--- config.mk ---
export PLATFORM = asap7
export DESIGN_NAME = err_term_accum
export DESIGN_NICKNAME = d
export VERILOG_FILES = /design/src/rtl/err_pkg.sv /design/src/rtl/err_pair_term.sv /design/src/rtl/err_term_accum.sv
export SDC_FILE = /design/constraint.sdc
export NUM_CORES = 1
export LEC_CHECK = 0
export ABC_CLOCK_PERIOD_IN_PS = 810
export BUFFER_PORTS_ARGS = -buffer_cell BUFx2_ASAP7_75t_R
export CORE_MARGIN = 2.5
export CORE_UTILIZATION = 40
export CORNER = TC
export DETAILED_ROUTE_END_ITERATION = 16
export GPL_TIMING_DRIVEN = 0
export PLACE_DENSITY_LB_ADDON = 0.1
export SLEW_MARGIN = 20
export SYNTH_ARGS = -nofsm -noshare
export SYNTH_HDL_FRONTEND = slang
export SYNTH_SLANG_ARGS = --single-unit
--- constraint.sdc ---
# times in ps, capacitances in fF
create_clock -name clk -period 810 [get_ports clk]
set_input_delay 81 -clock clk [delete_from_list [all_inputs] [get_ports clk]]
set_output_delay 81 -clock clk [all_outputs]
set_load 2 [all_outputs]
--- src/rtl/err_pkg.sv ---
`default_nettype none
// +-----------------------------------------------------------------------------+
// | err_pkg: shared types and constants for the OR-merge error-term datapath    |
// | Rev 1.0                                                                      |
// +-----------------------------------------------------------------------------+
package err_pkg;

   localparam int C_N_DEF       = 16;
   localparam int P             = C_N_DEF / 2;
   localparam int W             = 2 * C_N_DEF;
   localparam int C_OUT_LSB_DEF = 20;

   typedef enum logic [1:0] {
      IDLE = 2'd0,
      RUN  = 2'd1,
      DONE = 2'd2
   } state_t;

   function automatic int cnt_width(input int pairs);
      return (pairs > 1) ? $clog2(pairs) : 1;
   endfunction

endpackage
`default_nettype wire

--- src/rtl/err_pair_term.sv ---
`default_nettype none
// +-----------------------------------------------------------------------------+
// | err_pair_term: term dropped when OR-merging partial-product rows 2k, 2k+1  |
// | Rev 1.0                                                                      |
// +-----------------------------------------------------------------------------+
module err_pair_term
   import err_pkg::*;
#(
   parameter int N  = C_N_DEF,
   parameter int KW = cnt_width(C_N_DEF / 2)
) (
   input  logic [N-1:0]   i_a,
   input  logic [N-1:0]   i_b,
   input  logic [KW-1:0]  i_k,
   output logic [2*N-1:0] o_term
);

   logic [2*N-1:0] w_a_ext;
   logic [2*N-1:0] w_adj;
   logic           w_pair_on;

   // Rows 2k and 2k+1 overlap only where A has two adjacent ones.
   always_comb begin
      w_a_ext   = {{N{1'b0}}, i_a};
      w_adj     = w_a_ext & (w_a_ext << 1);
      w_pair_on = i_b[{i_k, 1'b0}] & i_b[{i_k, 1'b1}];
      o_term    = w_pair_on ? (w_adj << {i_k, 1'b0}) : '0;
   end

endmodule
`default_nettype wire

--- src/rtl/err_term_accum.sv ---
`default_nettype none
// +-----------------------------------------------------------------------------+
// | err_term_accum: sums the OR-merge dropped terms one pair per cycle          |
// | Rev 1.0                                                                      |
// +-----------------------------------------------------------------------------+
module err_term_accum
   import err_pkg::*;
#(
   parameter int N       = C_N_DEF,
   parameter int OUT_LSB = C_OUT_LSB_DEF
) (
   input  logic                   clk,
   input  logic                   rst_n,
   input  logic                   abort,
   input  logic                   in_valid,
   output logic                   in_ready,
   input  logic [N-1:0]           in_a,
   input  logic [N-1:0]           in_b,
   output logic                   out_valid,
   input  logic                   out_ready,
   output logic [2*N-1:0]         out_err,
   output logic [2*N-OUT_LSB-1:0] out_err_hi
);

   localparam int              C_PAIRS  = N / 2;
   localparam int              C_W      = 2 * N;
   localparam int              C_KW     = cnt_width(C_PAIRS);
   localparam logic [C_KW-1:0] C_K_LAST = C_KW'(C_PAIRS - 1);

   state_t          r_state;
   state_t          w_state_next;
   logic [N-1:0]    r_a;
   logic [N-1:0]    r_b;
   logic [C_KW-1:0] r_k;
   logic [C_W-1:0]  r_acc;
   logic [C_W-1:0]  w_term;
   logic [C_W-1:0]  w_err;

   err_pair_term #(
      .N  (N),
      .KW (C_KW)
   ) u_pair_term (
      .i_a    (r_a),
      .i_b    (r_b),
      .i_k    (r_k),
      .o_term (w_term)
   );

   always_ff @(posedge clk or negedge rst_n) begin
      if (!rst_n) r_state <= IDLE;
      else        r_state <= w_state_next;
   end

   always_comb begin
      w_state_next = r_state;
      if (abort) begin
         w_state_next = IDLE;
      end else begin
         case (r_state)
            IDLE:    if (in_valid)          w_state_next = RUN;
            RUN:     if (r_k == C_K_LAST)   w_state_next = DONE;
            DONE:    if (out_ready)         w_state_next = IDLE;
            default:                        w_state_next = IDLE;
         endcase
      end
   end

   always_ff @(posedge clk or negedge rst_n) begin
      if (!rst_n) begin
         r_a   <= '0;
         r_b   <= '0;
         r_k   <= '0;
         r_acc <= '0;
      end else if (abort) begin
         r_k <= '0;
      end else begin
         case (r_state)
            IDLE: begin
               if (in_valid) begin
                  r_a   <= in_a;
                  r_b   <= in_b;
                  r_acc <= '0;
                  r_k   <= '0;
               end
            end
            RUN: begin
               r_acc <= r_acc + w_term;
               r_k   <= (r_k == C_K_LAST) ? '0 : r_k + C_KW'(1);
            end
            default: ;
         endcase
      end
   end

   // Result is masked outside DONE so partial sums never reach the adder stage.
   always_comb begin
      in_ready   = (r_state == IDLE);
      out_valid  = (r_state == DONE);
      w_err      = out_valid ? r_acc : '0;
      out_err    = w_err;
      out_err_hi = w_err[C_W-1:OUT_LSB];
   end

endmodule
`default_nettype wire

Yosys cells after proc, flatten, opt, wreduce, memory -nomap -nowiden --
Cells that the tools add are included.
Word-level totals: word-level logic and storage cells 44, register bits 69, output and inout bits 46, input port bits 37
Operators by class: magnitude comparators 2, add/sub/neg operators 2, multiplexer cells 17, bitwise operators 3, shifts and indexed selects 1, reduce and logical (&&, ||, !) cells 7, equal/unequal tests 7
Operator list (count):
- two-way mux 32 bit | 3
- case mux 32 bit (2 select lines) | 1
- adder 32 bit | 1
- << shifter 32 x 4 -> 32 bit | 1
- bitwise AND 16 x 17 -> 17 bit | 1
- less-than comparator 4 x 5 -> 1 bit (second input constant) | 2
- two-way mux 3 bit | 3
- AND reduction 3 bit | 3
- two-way mux 2 bit | 4
- binary-select mux 1 bit (select 3 bit) | 2
- inequality test 3 bit (second input constant) | 2
- case mux 2 bit (3 select lines) | 1
- case mux 3 bit (2 select lines) | 1
- adder 3 x 1 -> 3 bit (second input constant) | 1
- equality test 3 bit (second input constant) | 1
- inequality test 3 x 2 -> 1 bit (second input constant) | 1
- nonzero test 3 bit | 1
- equality test 2 x 1 -> 1 bit (second input constant) | 1
- equality test 2 bit (second input constant) | 1
- zero test 2 bit | 1
- two-way mux 1 bit | 2
- inequality test 2 bit (second input constant) | 1
- AND reduction 2 bit | 1
- nonzero test 2 bit | 1
- other kinds (2) | 2

Longest topological paths before layout --
Gate-level depths: netlist (run 1).
depth in word-level cells 6, mapped depth 19, gate-level depth less buffers 16

Modules after synthesis --
A second synthesis (run 1) with hierarchy kept.
Second synthesis, totals: cells, all modules 882, area total of the unflattened synthesis 107.309 µm²
Modules (own cells, without submodules):
- err_term_accum | seq. area each 26.157 µm², cells each 726, instances 1, area each 90.119 µm²
- err_pair_term | seq. area each 0.000 µm², cells each 156, instances 1, area each 17.190 µm²

Least setup slack after synthesis (run 1) --
Ideal clock, no wire load.
path kind register to register, start point register r_k[1], end point register r_acc[31], library setup time 22.9 ps, data required time 787.1 ps, setup slack 173.0 ps, arrival time 614.1 ps, buffers on the path 3, stages on the path, launching flop included 20, clock period less this slack 637.0 ps, cell sequence DFFASRHQNx1 > OA211x2 > AO21x1 > OR4x1 > BUFx3 > BUFx3 > BUFx2 > OR4x1 > INVx1 > FAx1 > INVx1 > AO31x2 > AOI211x1 > OR5x1 > AO221x1 > AO221x1 > AO211x2 > AO21x1 > AO21x1 > OAI21x1
On the way: cells in the longest elaborated chain, start to end 6, elaborated cells between the ends (all ways) 9, those cells by class add/sub (1); shift (1); mux (6); bitwise (1)
Ends and longest elaborated chain:
- start, declared | line err_term_accum.sv:34 | logic [C_KW-1:0] r_k;
- start signal, assigned | line err_term_accum.sv:88 | r_k <= (r_k == C_K_LAST) ? '0 : r_k + C_KW'(1);
- binary-select mux 1 bit (select 3 bit) | line err_pair_term.sv:26 | w_pair_on = i_b[{i_k, 1'b0}] & i_b[{i_k, 1'b1}];
- two-way mux 1 bit (implied by the code) | line err_pair_term.sv:26
- bitwise AND 1 bit | line err_pair_term.sv:26
- two-way mux 32 bit (*) | line err_pair_term.sv:27 | o_term = w_pair_on ? (w_adj << {i_k, 1'b0}) : '0;
- adder 32 bit (*) | line err_term_accum.sv:87 | r_acc <= r_acc + w_term;
- case mux 32 bit (2 select lines) (*) | line err_term_accum.sv:77 | case (r_state)
- end signal, assigned | line err_term_accum.sv:87
- end, declared | line err_term_accum.sv:35 | logic [C_W-1:0] r_acc;
Mark *: on every way between the ends. The rest lies on a longest branch, timed or not. The select of a mux whose other input is x is not followed. A chain may end at the register's enable or synchronous reset.

Worst setup path in the final report (run 1) --
start point register r_k[0], end point register r_acc[31]
The elaborated chain is that of the path after synthesis.

==> results.py, run 1 <==
metrics = {
    "placed_design": {
        "io_buffers": 81,
        "dp_hpwl_mm": 2.838,
        "place.gp.congestion": 0.5902,
        "placed_area_um2": 126.6,
        "place_ws_ps": 93.88,
    },
    "timing": {
        "tns_ps": 0,
        "period_minus_slack_ps": 720.4,
        "worst_pin_slew_ps": 101.9,
        "drv_slew": 0,
        "finalSetupViolCount": 0,
        "max_slew_margin_pct": 68.15,
        "rsz0062_at_grt": "false",
        "hold_ws_ps": 14.32,
        "fmax_ghz": 1.388,
        "setup_ws_ps": 89.55,
        "fin_crit_sh_pct": 88.94,
        "hold_viol": 0,
        "skew_ps": 5.430,
    },
    "floorplan": {
        "rows": 61,
        "die_area_um2": 477.6,
        "num_io_pins": 83,
        "design.core.area_um2": 276.6,
        "die_h_um": 21.86,
        "die-width_um": 21.86,
        "start_util_pct": 41.08,
    },
    "synth": {
        "synth_top_area_cell": "DFFASRHQNx1",
        "synthesis.area_um2": 113.6,
        "synth_commonest_cells": "83 x NOR2x1, 73 x BUFx2, 70 x AO21x1, 68 x DFFASRHQNx1, 62 x OR3x1",
        "netlist_instances": 921,
        "yosysSeqAreaShare_pct": 22.68,
        "syn_area_per_cell_um2": 0.1234,
        "yosysWarnings": 1,
        "synth-seq-cells": 68,
        "synthTopCellsByArea": "DFFASRHQNx1 23%, NOR2x1 6.4%, AO21x1 5.4%",
        "synth_cell_types": 45,
        "synth-async-reset-ratio_pct": 100.0,
        "synth.most_common_cell": "NOR2x1",
        "yosys.area.top_type_share_pct": 22.68,
        "synth_ff_type": "DFFASRHQNx1",
    },
    "setup_path": {
        "crit_fanout": 10,
        "crit_type": "flip-flop to flip-flop",
        "r2r_cells": 19,
        "slowest_stage": "DFFASRHQNx1",
        "reg2reg_to": "r_acc[31]$_DFFE_PN0P_",
        "path_delay_family": "compound AO/OA/AOI/OAI gates",
        "path_cells": "OA211x2 > AO21x1 > OR4x1 > BUFx3 > BUFx3 > BUFx2 > OR4x1 > INVx1 > FAx1 > INVx1 > AO31x2 > AOI211x1 > OR5x1 > AO221x1 > AO221x1 > AO211x2 > AO21x1 > AO21x1 > OAI21x1",
        "rr_startpoint": "r_k[0]$_DFFE_PN0P_",
        "cp-start-kind": "flip-flop",
        "arrival_ps": 770,
        "crit_top_cell": "AO21x1",
        "worst_ep_required_time_ps": 860,
        "critPathBufInv": 5,
        "r2r_slack_ps": 90,
        "crit_path_end_kind": "flip-flop",
        "worst_path_largest_cell_delay_ps": 78,
    },
    "grt": {
        "grt_start_max_net_pins": 29,
        "grt_usage_pct": 8.551,
        "grt_overflow_total": 0,
        "grt_pass1_wl_mm": 5.091,
        "grt_pass1_vias": 8438,
    },
    "cells_and_area": {
        "fin_nets": 1120,
        "drive_gt1_share_pct": 40.29,
        "finalInstanceArea_um2": 128.5,
        "diodes": 0,
        "areaGrowthSynthToFinish_pct": 13.07,
    },
    "clock_tree": {
        "postCtsSetupBuffers": 0,
        "htreeDepth": 3,
        "cts.sinks": 68,
        "cts_buffer_depth": 2,
        "cts_tree": "done",
        "post_cts_resized": 0,
        "clock-root-buffer": "BUFx4",
        "cts_made_buffers": 9,
        "cts_hold_buf": 0,
        "clk_latency_ps": 69,
        "path_clk_slew_ps": 28,
    },
    "power": {
        "power_w": 0.0003034,
        "power.density_mw_per_mm2": 2361,
        "power_leakage_nw": 113.7,
        "vdd_drop_max_v": 0.001060,
    },
    "route": {
        "vias": 9689,
        "drt-initial-drc-count": 265,
        "drc": 0,
        "vias_per_cell": 8.014,
        "routedWlPerCell_um": 2.894,
        "drt-pass1-iter-count": 4,
        "drt-total-wl_mm": 3.499,
        "ant_nets": 0,
    },
    "worst_hold_path": {
        "hp-class": "primary input to async pin",
    },
    "outcome": {
        "status": "completed",
    },
    "flow_run": {
        "max-cap-violations": 0,
    },
}
[worst reg2reg max path, delay by kind of cell (launching register included)]
| kind | cells | stage delay (ps) |
|---|---|---|
| flops | 1 | 78 |
| fa+ha+maj | 1 | 25 |
| compound gates | 10 | 315 |
| buf+inv | 5 | 141 |
| simple gates | 3 | 145 |
[where the power goes]
part           internal (W)   total, W  switching, W
registers         0.0000851  0.0000991     0.0000140
clock network     0.0000256  0.0000734     0.0000478
logic             0.0000579   0.000131     0.0000729
total              0.000169   0.000303      0.000135
[worst max-delay path by stage]
| stage | startpoint | end | slack [ps] | depth (start not counted) |
|---|---|---|---|---|
| CTS | r_k[0]$_DFFE_PN0P_ | r_acc[31]$_DFFE_PN0P_ | 91 | 19 |
| global route | r_k[0]$_DFFE_PN0P_ | r_acc[31]$_DFFE_PN0P_ | 70 | 19 |
| global placement | r_k[1]$_DFFE_PN0P_ | r_acc[31]$_DFFE_PN0P_ | 92 | 19 |
| floorplan | r_k[1]$_DFFE_PN0P_ | r_acc[31]$_DFFE_PN0P_ | 173 | 19 |
| detailed placement | r_k[0]$_DFFE_PN0P_ | r_acc[31]$_DFFE_PN0P_ | 94 | 19 |
| finish | r_k[0]$_DFFE_PN0P_ | r_acc[31]$_DFFE_PN0P_ | 90 | 19 |
[metrics by stage]
stage                     std cells  utilization (%)
after floorplan                 988                -
after global placement         1191            45.56
after detailed placement       1193            45.78
after CTS                      1209            46.46
after global routing           1209            46.46
final                          1209            46.46
[flip-flops by register name, indices dropped and copies added, names as in the netlist]
signal / flops
r_a: 16
r_acc: 31
r_b: 16
r_k: 3
r_state: 2
[kinds of logic after synthesis]
| group | count (synthesis) | synth area share [%] |
|---|---|---|
| simple gates | 386 | 31.11 |
| compound gates | 282 | 30.96 |
| buf+inv | 123 | 7.018 |
| flops | 68 | 22.68 |
| xor+xnor | 44 | 6.236 |
| fa+ha+maj | 16 | 1.912 |
| other cells | 2 | 0.07698 |
[routing by layer]
metal / routed length (um) / up-vias / track usage (%)
M7: 0 / - / 0
M6: 0 / 0 / 0
M5: 90 / 0 / 1.739
M4: 323 / 78 / 2.405
M3: 1702 / 525 / 17.46
M2: 1383 / 5487 / 19.72
M1: - / 3599 / -
[cell type report]
| class | instances | area (um^2) |
|---|---|---|
| plain buffers | 81 | 6.138 |
| clock buffers | 9 | 0.9185 |
| clock inverters | 7 | 0.9477 |
| fillers | 1581 | 148.1 |
| inverters | 42 | 1.837 |
| multi-input cells | 728 | 79.80 |
| flip-flops and latches | 68 | 25.78 |
| well taps | 122 | 3.558 |
| tie cells | 69 | 3.018 |
| repair buffers | 83 | 6.503 |
[layout by cell type, fill, tap and decap left out, types with 40 or more instances in the layout]
cell           n
DFFASRHQNx1   68
OA21x2        40
BUFx2        153
AND2x2        43
INVx1         42
NOR2x1        83
AO21x1        70
OR2x2         46
AND3x1        53
TIEHIx1       68
OR3x1         62
No activity file was read; power rests on OpenSTA's default activity.
==> run 2: changes to the inputs <==
ABC_AREA = 1   (was unset)
==> results.py, run 2 <==
metrics = {
    "floorplan": {
        "die-width_um": 22.08,
        "num_io_pins": 83,
        "start_util_pct": 40.97,
        "design.core.area_um2": 284.7,
        "die_area_um2": 487.4,
        "die_h_um": 22.08,
        "rows": 62,
    },
    "timing": {
        "worst_pin_slew_ps": 130.0,
        "rsz0062_at_grt": "false",
        "fin_crit_sh_pct": 64.23,
        "period_minus_slack_ps": 520.3,
        "fmax_ghz": 1.922,
        "skew_ps": 5.570,
        "hold_viol": 0,
        "finalSetupViolCount": 0,
        "max_slew_margin_pct": 59.37,
        "tns_ps": 0,
        "drv_slew": 0,
    },
    "clock_tree": {
        "cts_made_buffers": 9,
        "cts.sinks": 68,
        "post_cts_resized": 0,
        "cts_hold_buf": 0,
        "cts_buffer_depth": 2,
        "cts_tree": "done",
        "clk_latency_ps": 68,
        "path_clk_slew_ps": 28,
        "htreeDepth": 3,
        "clock-root-buffer": "BUFx4",
        "postCtsSetupBuffers": 0,
    },
    "grt": {
        "grt_usage_pct": 7.604,
        "grt_overflow_total": 0,
        "grt_start_max_net_pins": 36,
        "grt_pass1_wl_mm": 4.603,
        "grt_pass1_vias": 8088,
    },
    "setup_path": {
        "crit_top_cell": "OAI21x1",
        "crit_path_end_kind": "flip-flop",
        "crit_type": "flip-flop to flip-flop",
        "critPathLaunch": "r_k[0]$_DFFE_PN0P_",
        "path_cells": "BUFx12f > NOR2x2 > OAI21x1 > NAND2x2 > NOR2x2 > NAND3x1 > INVx1 > FAx1 > INVx1 > NAND3x1 > NOR2x1 > NOR2x1 > OAI21x1 > AOI21x1 > NOR2x2 > OAI21x1 > NAND2x1 > OAI21x1",
        "rr_startpoint": "r_k[0]$_DFFE_PN0P_",
        "arrival_ps": 569,
        "cp.depth": 18,
        "worst_path_largest_cell_delay_ps": 72,
        "worst_ep_required_time_ps": 859,
        "crit_fanout": 8,
        "path_delay_family": "simple AND/OR/NAND/NOR gates",
        "crit_end": "r_acc[29]$_DFFE_PN0P_",
        "reg2reg_to": "r_acc[29]$_DFFE_PN0P_",
        "r2r_slack_ps": 290,
        "cp-start-kind": "flip-flop",
        "r2r_cells": 18,
        "slowest_stage": "DFFASRHQNx1",
        "critPathBufInv": 3,
    },
    "route": {
        "vias_per_cell": 6.895,
        "drc": 0,
        "drt-total-wl_mm": 3.035,
        "drt-pass1-iter-count": 4,
        "ant_nets": 0,
        "drt-initial-drc-count": 109,
        "vias": 8902,
        "routedWlPerCell_um": 2.351,
    },
    "outcome": {
        "status": "completed",
    },
    "cells_and_area": {
        "diodes": 0,
        "largest_reg_flops": 31,
        "mostFrequentLayoutCells": "143 x NAND2x1, 128 x INVx1, 128 x BUFx2, 128 x OAI21x1, 107 x NOR2x1",
        "final_common_cell": "NAND2x1",
        "drive_gt1_share_pct": 24.16,
        "finalNonFillerCells": 1291,
        "largest_registers": "r_acc: 31 flops, r_a: 16 flops, r_b: 16 flops",
        "largest_register": "r_acc",
        "areaGrowthSynthToFinish_pct": 12.83,
        "fin_nets": 1200,
    },
    "synth": {
        "yosysSeqAreaShare_pct": 22.09,
        "synth_commonest_cells": "143 x NAND2x1, 128 x INVx1, 128 x OAI21x1, 107 x NOR2x1, 89 x AOI21x1",
        "synth_ff_type": "DFFASRHQNx1",
        "synth.most_common_cell": "NAND2x1",
        "synth_top_area_cell": "DFFASRHQNx1",
        "syn_area_per_cell_um2": 0.1166,
        "synth_cell_types": 36,
        "yosysWarnings": 1,
        "synth-seq-cells": 68,
        "synthesis.area_um2": 116.7,
        "yosys.area.top_type_share_pct": 22.09,
        "netlist_instances": 1001,
        "synth-async-reset-ratio_pct": 100.0,
        "synthTopCellsByArea": "DFFASRHQNx1 22%, OAI21x1 13%, NAND2x1 11%",
    },
    "placed_design": {
        "placedCellCount": 1275,
        "dp_hpwl_mm": 2.576,
        "place.gp.congestion": 0.5928,
        "io_buffers": 81,
    },
    "flow_run": {
        "max-cap-violations": 0,
    },
    "power": {
        "vdd_drop_max_v": 0.001718,
        "power_w": 0.0005959,
        "power_leakage_nw": 105.8,
        "power.density_mw_per_mm2": 4527,
    },
    "worst_hold_path": {
        "hp-class": "primary input to async pin",
    },
}
## run 2: how the worst min path moves through the flow
| stage | start | end | cells past startpoint |
|---|---|---|---|
| after CTS | rst_n | r_acc[7]$_DFFE_PN0P_ | 1 |
| after global placement | r_acc[2]$_DFFE_PN0P_ | r_acc[2]$_DFFE_PN0P_ | 1 |
| after detailed placement | r_acc[2]$_DFFE_PN0P_ | r_acc[2]$_DFFE_PN0P_ | 1 |
| after global routing | rst_n | r_acc[7]$_DFFE_PN0P_ | 1 |
| after floorplan | r_acc[2]$_DFFE_PN0P_ | r_acc[2]$_DFFE_PN0P_ | 1 |
| final | rst_n | r_acc[7]$_DFFE_PN0P_ | 1 |
## run 2: cell type report
class / instances / area, um^2
plain buffers: 63 / 6.094
clock buffers: 9 / 0.9185
clock inverters: 7 / 0.9477
fillers: 1650 / 153.1
inverters: 138 / 6.240
multi-input cells: 730 / 78.47
flip-flops and latches: 68 / 25.78
well taps: 124 / 3.616
tie cells: 69 / 3.018
repair buffers: 83 / 6.561
## run 2: routing by layer
metal	vias to the layer above	track usage (%)	wire length (um)
M5	0	1.621	90
M7	-	0	0
M6	0	0	0
M4	76	1.851	181
M1	3490	-	-
M2	4991	17.28	1224
M3	345	15.93	1539
## run 2: cell families after synthesis
family / share of synthesized area, %
xor+xnor: 1.512
buf+inv: 10.57
flops: 22.09
compound gates: 28.38
simple gates: 37.19
fa+ha+maj: 0.1750
other cells: 0.07498
## run 2: per-stage QoR
stage	util (%)	setup slack [ps]	instance area, um^2	hold WS (ps)
detailed placement	45.58	288.7	129.8	58.11
CTS	46.23	289.1	131.6	5.130
floorplan	-	351.0	119.6	54.30
finish	46.23	289.7	131.6	6.107
global route	46.23	265.4	131.6	2.927
global placement	45.35	291.6	129.1	55.75
## run 2: power breakdown
group / internal [W] / switching, W / leakage (nW)
sequential: 0.000115 / 0.0000217 / 11.3
clock: 0.0000256 / 0.0000478 / 1.99
combinational: 0.000131 / 0.000255 / 92.5
==> run 3: changes to the inputs <==
ABC_CLOCK_PERIOD_IN_PS = 490   (was 810)
clock period = 490 ps   (was 810 ps; I/O delays follow)
==> results.py, run 3 (synthesis gave the netlist of run 2 again) <==
metrics = {
    "power": {
        "power_w": 0.001052,
        "power_frac_comb_pct": 67.0,
        "swShare_pct": 53.78,
        "power.density_mw_per_mm2": 7488,
        "p_clk_share_pct": 11.6,
        "internal_power_w": 0.0004861,
        "switchingPower_w": 0.0005657,
        "seqPwrFrac_pct": 21.4,
        "power_leakage_nw": 118.3,
        "vdd_drop_max_v": 0.002915,
    },
    "grt": {
        "grt_pass1_wl_mm": 4.670,
        "grt_start_max_net_pins": 36,
        "grt_pass1_vias": 8294,
        "grt_usage_pct": 7.673,
        "grt_overflow_total": 0,
    },
    "setup_path": {
        "crit_top_cell": "OAI21x1",
        "crit_type": "flip-flop to flip-flop",
        "critPathBufInv": 5,
        "crit_fanout": 7,
        "slowest_stage": "DFFASRHQNx1",
        "worst_path_largest_cell_delay_ps": 62,
        "arrival_ps": 531,
        "path_delay_family": "simple AND/OR/NAND/NOR gates",
        "path_cells": "BUFx12 > INVx8 > BUFx4 > BUFx3 > OAI21x1 > AOI21x1 > NOR2x1 > INVx1 > OAI21x1 > NAND3x1 > NAND2x1 > NOR2x1 > AND2x2 > AOI21x1 > NOR2x2 > OAI21x1 > NAND2x1 > OAI21x1",
        "crit_path_end_kind": "flip-flop",
        "cp-start-kind": "flip-flop",
        "worst_ep_required_time_ps": 539,
    },
    "outcome": {
        "status": "completed",
    },
    "timing": {
        "fin_crit_sh_pct": 98.43,
        "hold_viol": 0,
        "max_slew_margin_pct": 58.66,
        "rsz0062_at_grt": "true",
        "skew_ps": 4.832,
        "drv_slew": 0,
        "fmax_ghz": 2.073,
        "tns_ps": 0,
        "period_minus_slack_ps": 482.3,
        "worst_pin_slew_ps": 132.3,
        "finalSetupViolCount": 0,
    },
    "route": {
        "vias_per_cell": 6.812,
        "vias": 9271,
        "drt-total-wl_mm": 3.104,
        "drt-pass1-iter-count": 4,
        "drt-initial-drc-count": 115,
        "routedWlPerCell_um": 2.281,
        "drc": 0,
        "ant_nets": 0,
    },
    "floorplan": {
        "die_area_um2": 487.4,
        "die_h_um": 22.08,
        "rows": 62,
        "num_io_pins": 83,
        "die-width_um": 22.08,
        "start_util_pct": 40.97,
        "design.core.area_um2": 284.7,
    },
    "cells_and_area": {
        "final_common_cell": "BUFx2",
        "largest_register": "r_acc",
        "diodes": 0,
        "finalInstanceArea_um2": 140.5,
        "final_util_pct": 49.33,
        "drive_gt1_share_pct": 31.69,
        "areaGrowthSynthToFinish_pct": 20.41,
        "largest_reg_flops": 31,
        "fin_nets": 1270,
        "mostFrequentLayoutCells": "157 x BUFx2, 130 x NAND2x1, 128 x OAI21x1",
        "largest_registers": "r_acc: 31 flops, r_a: 16 flops, r_b: 16 flops",
    },
    "placed_design": {
        "dp_hpwl_mm": 2.576,
        "placed_area_um2": 129.8,
        "place.gp.congestion": 0.5928,
        "io_buffers": 81,
    },
    "clock_tree": {
        "cts_made_buffers": 9,
        "clk_latency_ps": 68,
        "cts_buffer_depth": 2,
        "htreeDepth": 3,
        "path_clk_slew_ps": 28,
        "cts.sinks": 68,
        "cts_tree": "done",
        "clock-root-buffer": "BUFx4",
    },
    "worst_hold_path": {
        "hp-class": "primary input to async pin",
    },
    "flow_run": {
        "max-cap-violations": 0,
    },
}
## run 3: cell types whose count changed in the layout (fill, tap and decap cells not counted), sizes merged
cell	before	now
BUF	155	225
## run 3: final timing paths
path	startpoint	end	slack [ps]	cells past startpoint
max	r_k[0]$_DFFE_PN0P_	r_acc[29]$_DFFE_PN0P_	8	18
min	rst_n	r_acc[6]$_DFFE_PN0P_	3	3
max reg2reg	r_k[0]$_DFFE_PN0P_	r_acc[29]$_DFFE_PN0P_	8	18
min reg2reg	r_acc[2]$_DFFE_PN0P_	r_acc[2]$_DFFE_PN0P_	57	1
max in group asynchronous	rst_n	r_a[8]$_DFFE_PN0P_	417	4
min in group clk	out_ready	r_state[1]$_DFFE_PN0P_	6	3
## run 3: final cells by class
class,instances,area [um^2]
Buffer,63,6.240
Clock buffer,9,0.9185
Clock inverter,7,0.9477
Fill cell,1639,144.3
Inverter,138,6.386
Multi-Input combinational cell,730,80.98
Sequential cell,68,25.78
Tap cell,124,3.616
Tie cell,69,3.018
Timing Repair Buffer,153,12.60
## run 3: power by group through the flow
stage / Clock [W] / Combinational (W) / Sequential, W
after floorplan: 0 / 0.000553 / 0.000226
after global placement: 0 / 0.000633 / 0.000230
after detailed placement: 0 / 0.000638 / 0.000230
after CTS: 0.000123 / 0.000649 / 0.000226
after global routing: 0.000129 / 0.000738 / 0.000228
final: 0.000122 / 0.000705 / 0.000226
## run 3: per-stage QoR
stage	hold WS, ps	instances	setup slack [ps]
after global routing	0.5911	1361	-5.504
after global placement	55.75	1273	-28.43
final	3.231	1361	7.697
after CTS	0.7870	1331	-1.524
after floorplan	27.84	1068	31.00
after detailed placement	52.68	1275	-31.27
## run 3: worst reg2reg max path, stage by stage, from the launching register on
cell,delay (ps)
DFFASRHQNx1,62
BUFx12,32
INVx8,11
BUFx4,31
BUFx3,22
OAI21x1,11
AOI21x1,16
NOR2x1,23
INVx1,22
OAI21x1,26
NAND3x1,26
NAND2x1,25
NOR2x1,25
AND2x2,29
AOI21x1,32
NOR2x2,25
OAI21x1,18
NAND2x1,13
OAI21x1,15
## run 3: metal layers
layer  global-route usage [%]  wire length, um
M3                      16.20             1599
M4                      1.731              177
M2                      17.53             1239
M5                      1.506               87
M6                          0                0
M7                          0                0
## run 3: timing repair
| item | CTS | global route |
|---|---|---|
| setup buffers | 9 | 28 |
| setup endpoints to repair | 11 | 19 |
| endpoints found under the hold margin | 41 | 0 |
| cloned | 0 | 2 |
| hold buffers | 31 | 0 |
| pin swaps | 9 | 46 |
| resized for setup | 3 | 49 |
